### src/rtl/reg16_pkg.sv
// Shared constants and helpers for the sequential 8x8 multiplier datapath.
package reg16_pkg;

    // Width of the product/accumulator word carried through the datapath.
    localparam int PROD_W = 16;

    // What the holding register does on a rising clock edge.
    typedef enum logic [1:0] {
        ACT_HOLD  = 2'd0,
        ACT_LOAD  = 2'd1,
        ACT_CLEAR = 2'd2
    } reg_action_e;

    // Clear dominates load; with neither requested the register holds.
    function automatic reg_action_e edge_action(input logic sclr_n, input logic clk_ena);
        if (!sclr_n) begin
            return ACT_CLEAR;
        end else if (clk_ena) begin
            return ACT_LOAD;
        end
        return ACT_HOLD;
    endfunction

endpackage

### src/rtl/reg16.sv
// Clock-enabled holding register for the multiplier product/accumulator.
// Asynchronous active-high reset, synchronous active-low clear that wins over
// load, and a plain bit-for-bit load when enabled. reg_out comes straight
// from the flops.
module reg16
    import reg16_pkg::*;
#(
    parameter int WIDTH = PROD_W
) (
    input  logic             clk,
    input  logic             rst,
    input  logic             sclr_n,
    input  logic             clk_ena,
    input  logic [WIDTH-1:0] datain,
    output logic [WIDTH-1:0] reg_out
);

    logic [WIDTH-1:0] reg_q;
    logic [WIDTH-1:0] reg_d;
    reg_action_e      action;

    // Decide the edge action and the value the register takes on the next edge.
    always_comb begin
        reg_d  = reg_q;
        action = edge_action(sclr_n, clk_ena);
        case (action)
            ACT_CLEAR: reg_d = '0;
            ACT_LOAD:  reg_d = datain;
            default:   reg_d = reg_q;
        endcase
    end

    // State register: reset clears immediately, otherwise take the next value.
    always_ff @(posedge clk or posedge rst) begin
        if (rst) begin
            reg_q <= '0;
        end else begin
            reg_q <= reg_d;
        end
    end

    assign reg_out = reg_q;

    // Control inputs must be known whenever an edge can act on them.
    a_ctrl_known: assert property (@(posedge clk) disable iff (rst)
        !$isunknown({sclr_n, clk_ena}))
        else $error("reg16: X/Z on sclr_n or clk_ena");

    c_reset: cover property (@(posedge clk) rst);
    c_clear: cover property (@(posedge clk) disable iff (rst) !sclr_n);
    c_clear_over_load: cover property (@(posedge clk) disable iff (rst) !sclr_n && clk_ena);
    c_load:  cover property (@(posedge clk) disable iff (rst) sclr_n && clk_ena);
    c_hold:  cover property (@(posedge clk) disable iff (rst) sclr_n && !clk_ena);

endmodule

### config.mk
export PLATFORM = ihp-sg13g2
export DESIGN_NAME = reg16
export DESIGN_NICKNAME = d
export VERILOG_FILES = /design/src/rtl/reg16_pkg.sv /design/src/rtl/reg16.sv
export SDC_FILE = /design/constraint.sdc
export NUM_CORES = 1
export LEC_CHECK = 0
export BUFFER_PORTS_ARGS = -buffer_cell sg13g2_buf_4
export CORE_AREA = 24 24 87 90
export CTS_BUF_LIST = sg13g2_buf_16
export DETAILED_ROUTE_END_ITERATION = 10
export DIE_AREA = 0 0 111 114
export PLACE_DENSITY_LB_ADDON = 0.2
export SLEW_MARGIN = 20
export SYNTH_ARGS = -nofsm -noshare
export SYNTH_HDL_FRONTEND = slang
export SYNTH_SLANG_ARGS = --single-unit
### constraint.sdc
create_clock -name clk -period 0.8 [get_ports clk]
set_input_delay 0.08 -clock clk [delete_from_list [all_inputs] [get_ports clk]]
set_output_delay 0.08 -clock clk [all_outputs]
set_load 0.005 [all_outputs]
==> reports/metrics.yaml <==
clocking:
  cts_tree: "built"
  cts_buffers: 5
  cts-root-buf: "buf_16"
  clock_latency_ns: 0.13
  cts_buffer_depth: 2
  cts_setup_buffers: 0
  path_clk_slew_ns: 0.02
  postCtsResizedCells: 0
  htreeDepth: 2
  clock-sinks: 16
  holdBufCountCts: 0
drt:
  firstDrtPassIters: 3
  route.detailed.drc: 0
  vias: 480
  ant_nets: 0
  wl_metal3_mm: 1.372
  metal4WireLength_um: 0
  drtIter0Drc: 30
  wl_mm: 2.657
  via_per_inst: 5.053
  top_layer: "Metal3"
  wire_per_inst_um: 27.97
  wl_metal2_mm: 1.285
yosys:
  ys_ff_latch: 16
  yosysTopAreaCellShare: 0.5878
  synthTopCellsByArea: "dfrbpq_1 (59%), mux2_1 (14%), and2_1 (11%)"
  ys_warn_count: 1
  synth.distinct_cells: 7
  synthMuxAreaShare: 0.2259
  seq_area_frac_synth: 0.5878
  synth_nets: 72
  synth-xor-area-share: 0
  synthCells: 52
  synth.cell_area_sq_um: 1334
  synth_compound_area_frac: 0
  synth-simple-area-share: 0.1088
  syn_area_per_cell_sq_um: 25.65
  synth_largest_area_cell: "dfrbpq_1"
  synth_comb_area_leader: "multiplexers"
die:
  die_w_um: 111
  die_h_um: 114
  row_count: 16
  dieArea_sq_um: 12650
  core_sq_um: 3803
  initial_core_util: 0.3507
  io_pins: 36
  tap_cells: 0
sta:
  worst_slew_pin_slew_ns: 0.2081
  layout_min_cycle_time_ns: 0.5494
  slew_headroom: 0.9170
  timing_hold_violations_final: 0
  period_share: 0.6867
  drv_fanout: 0
  rsz0062_at_grt: "no"
  fin_tns_setup_ns: 0
  fmax_mhz: 1820
  finClkSkew_ns: 0
  drv_slew: 0
  setup_viol: 0
cells_and_area:
  areaGrowthSynthToFinish_pct: 51.70
  diodes: 0
  drive_gt1_frac: 0.5053
  fin_util: 0.5320
  nNetsFinal: 117
  largest_reg_flops: 16
power:
  power.leakage_uw: 0.1313
  power-per-cell-area_nw_per_um2: 1250
  ir_drop_mv: 11.29
global_routing:
  grt_pass1_wl_mm: 4.334
  grt.total_usage: 0.03311
  grt_max_degree: 9
  antenna_found_initial: 0
  grt_overflow: 0
  grt_pass1_vias: 624
critical_path:
  critPathMaxFanout: 8
  r2r_slack_ns: 0.31
  crit_arrival_ns: 0.57
  cp.buffers_inverters: 2
  startpoint: "clk_ena"
  cp_top_family: "buffers and inverters"
  reg2reg_to: "reg_out[11]"
  cp_slowest_cell: "mux2_2"
  required_ns: 0.82
  cp-start-kind: "primary input"
  r2r-start: "reg_out[11]"
  crit_path_cell_trace: "buf_4, buf_2, mux2_2, and2_1"
  reg2reg_depth: 2
  slowest_delay_ns: 0.20
  end_kind: "register"
  worstSetupPathType: "in2reg"
run:
  drv_cap: 0
worst_hold_path:
  hold_class: "in2async"
place:
  place.gp.congestion: 0.5125
  port-buffer-count: 35
  dpl.hpwl_mm: 2.289
status:
  outcome: "finished, final reports clean"
[worst max-delay path by stage]
stage,to,slack (ns),depth (start not counted)
detailed placement,reg_out[12],0.11,4
global placement,reg_out[12],0.12,4
floorplan,reg_out[0],0.26,4
CTS,reg_out[12],0.25,4
global route,reg_out[10],0.23,4
finish,reg_out[13],0.25,4
[kinds of logic after synthesis]
| family | after synthesis |
|---|---|
| multiplexers | 16 |
| flip-flops | 16 |
| AND/OR/NAND/NOR | 16 |
| buffers and inverters | 4 |
[metal layers]
metal,vias up,global-route usage
Metal1,273,-
Metal2,207,0.07482
Metal5,-,0
Metal3,0,0.05939
Metal4,0,0
[metrics by stage]
stage	area, sq um	total power, uW	hold WS (ns)	setup WS, ns	std cells
2_1_floorplan	1334	1260	0.1665	0.2616	52
3_3_place_gp	1796	1367	0.3112	0.1247	90
3_5_place_dp	1796	1369	0.3136	0.1109	90
4_1_cts	2023	2551	0.1746	0.2512	95
5_1_grt	2023	2599	0.1894	0.2313	95
6_report	2023	2529	0.1827	0.2506	95
[where the power goes]
part           internal (uW)  switching [uW]
Combinational            148            58.2
Clock                    907             265
Sequential              1140            14.8
[cell usage after synthesis, drive strengths merged]
cell	n
and2	16
mux2	16
buf	3
inv	1
dfrbpq	16
[cell usage in the layout (no fill, tap or decap)]
cell      synthesis  layout
dfrbpq_1         16      16
inv_1             1       1
buf_1             1       4
and2_1           16      16
buf_2             0       1
buf_16            2       5
buf_4             0      36
mux2_2            6       6
mux2_1           10      10
[final cells by class]
type | count | area [sq um]
Fill cell | 209 | 1780
Sequential cell | 16 | 783.8
Timing Repair Buffer | 41 | 560.7
Multi-Input combinational cell | 32 | 446.3
Clock buffer | 5 | 226.8
Inverter | 1 | 5.443
(Power assumes the default switching activity.)
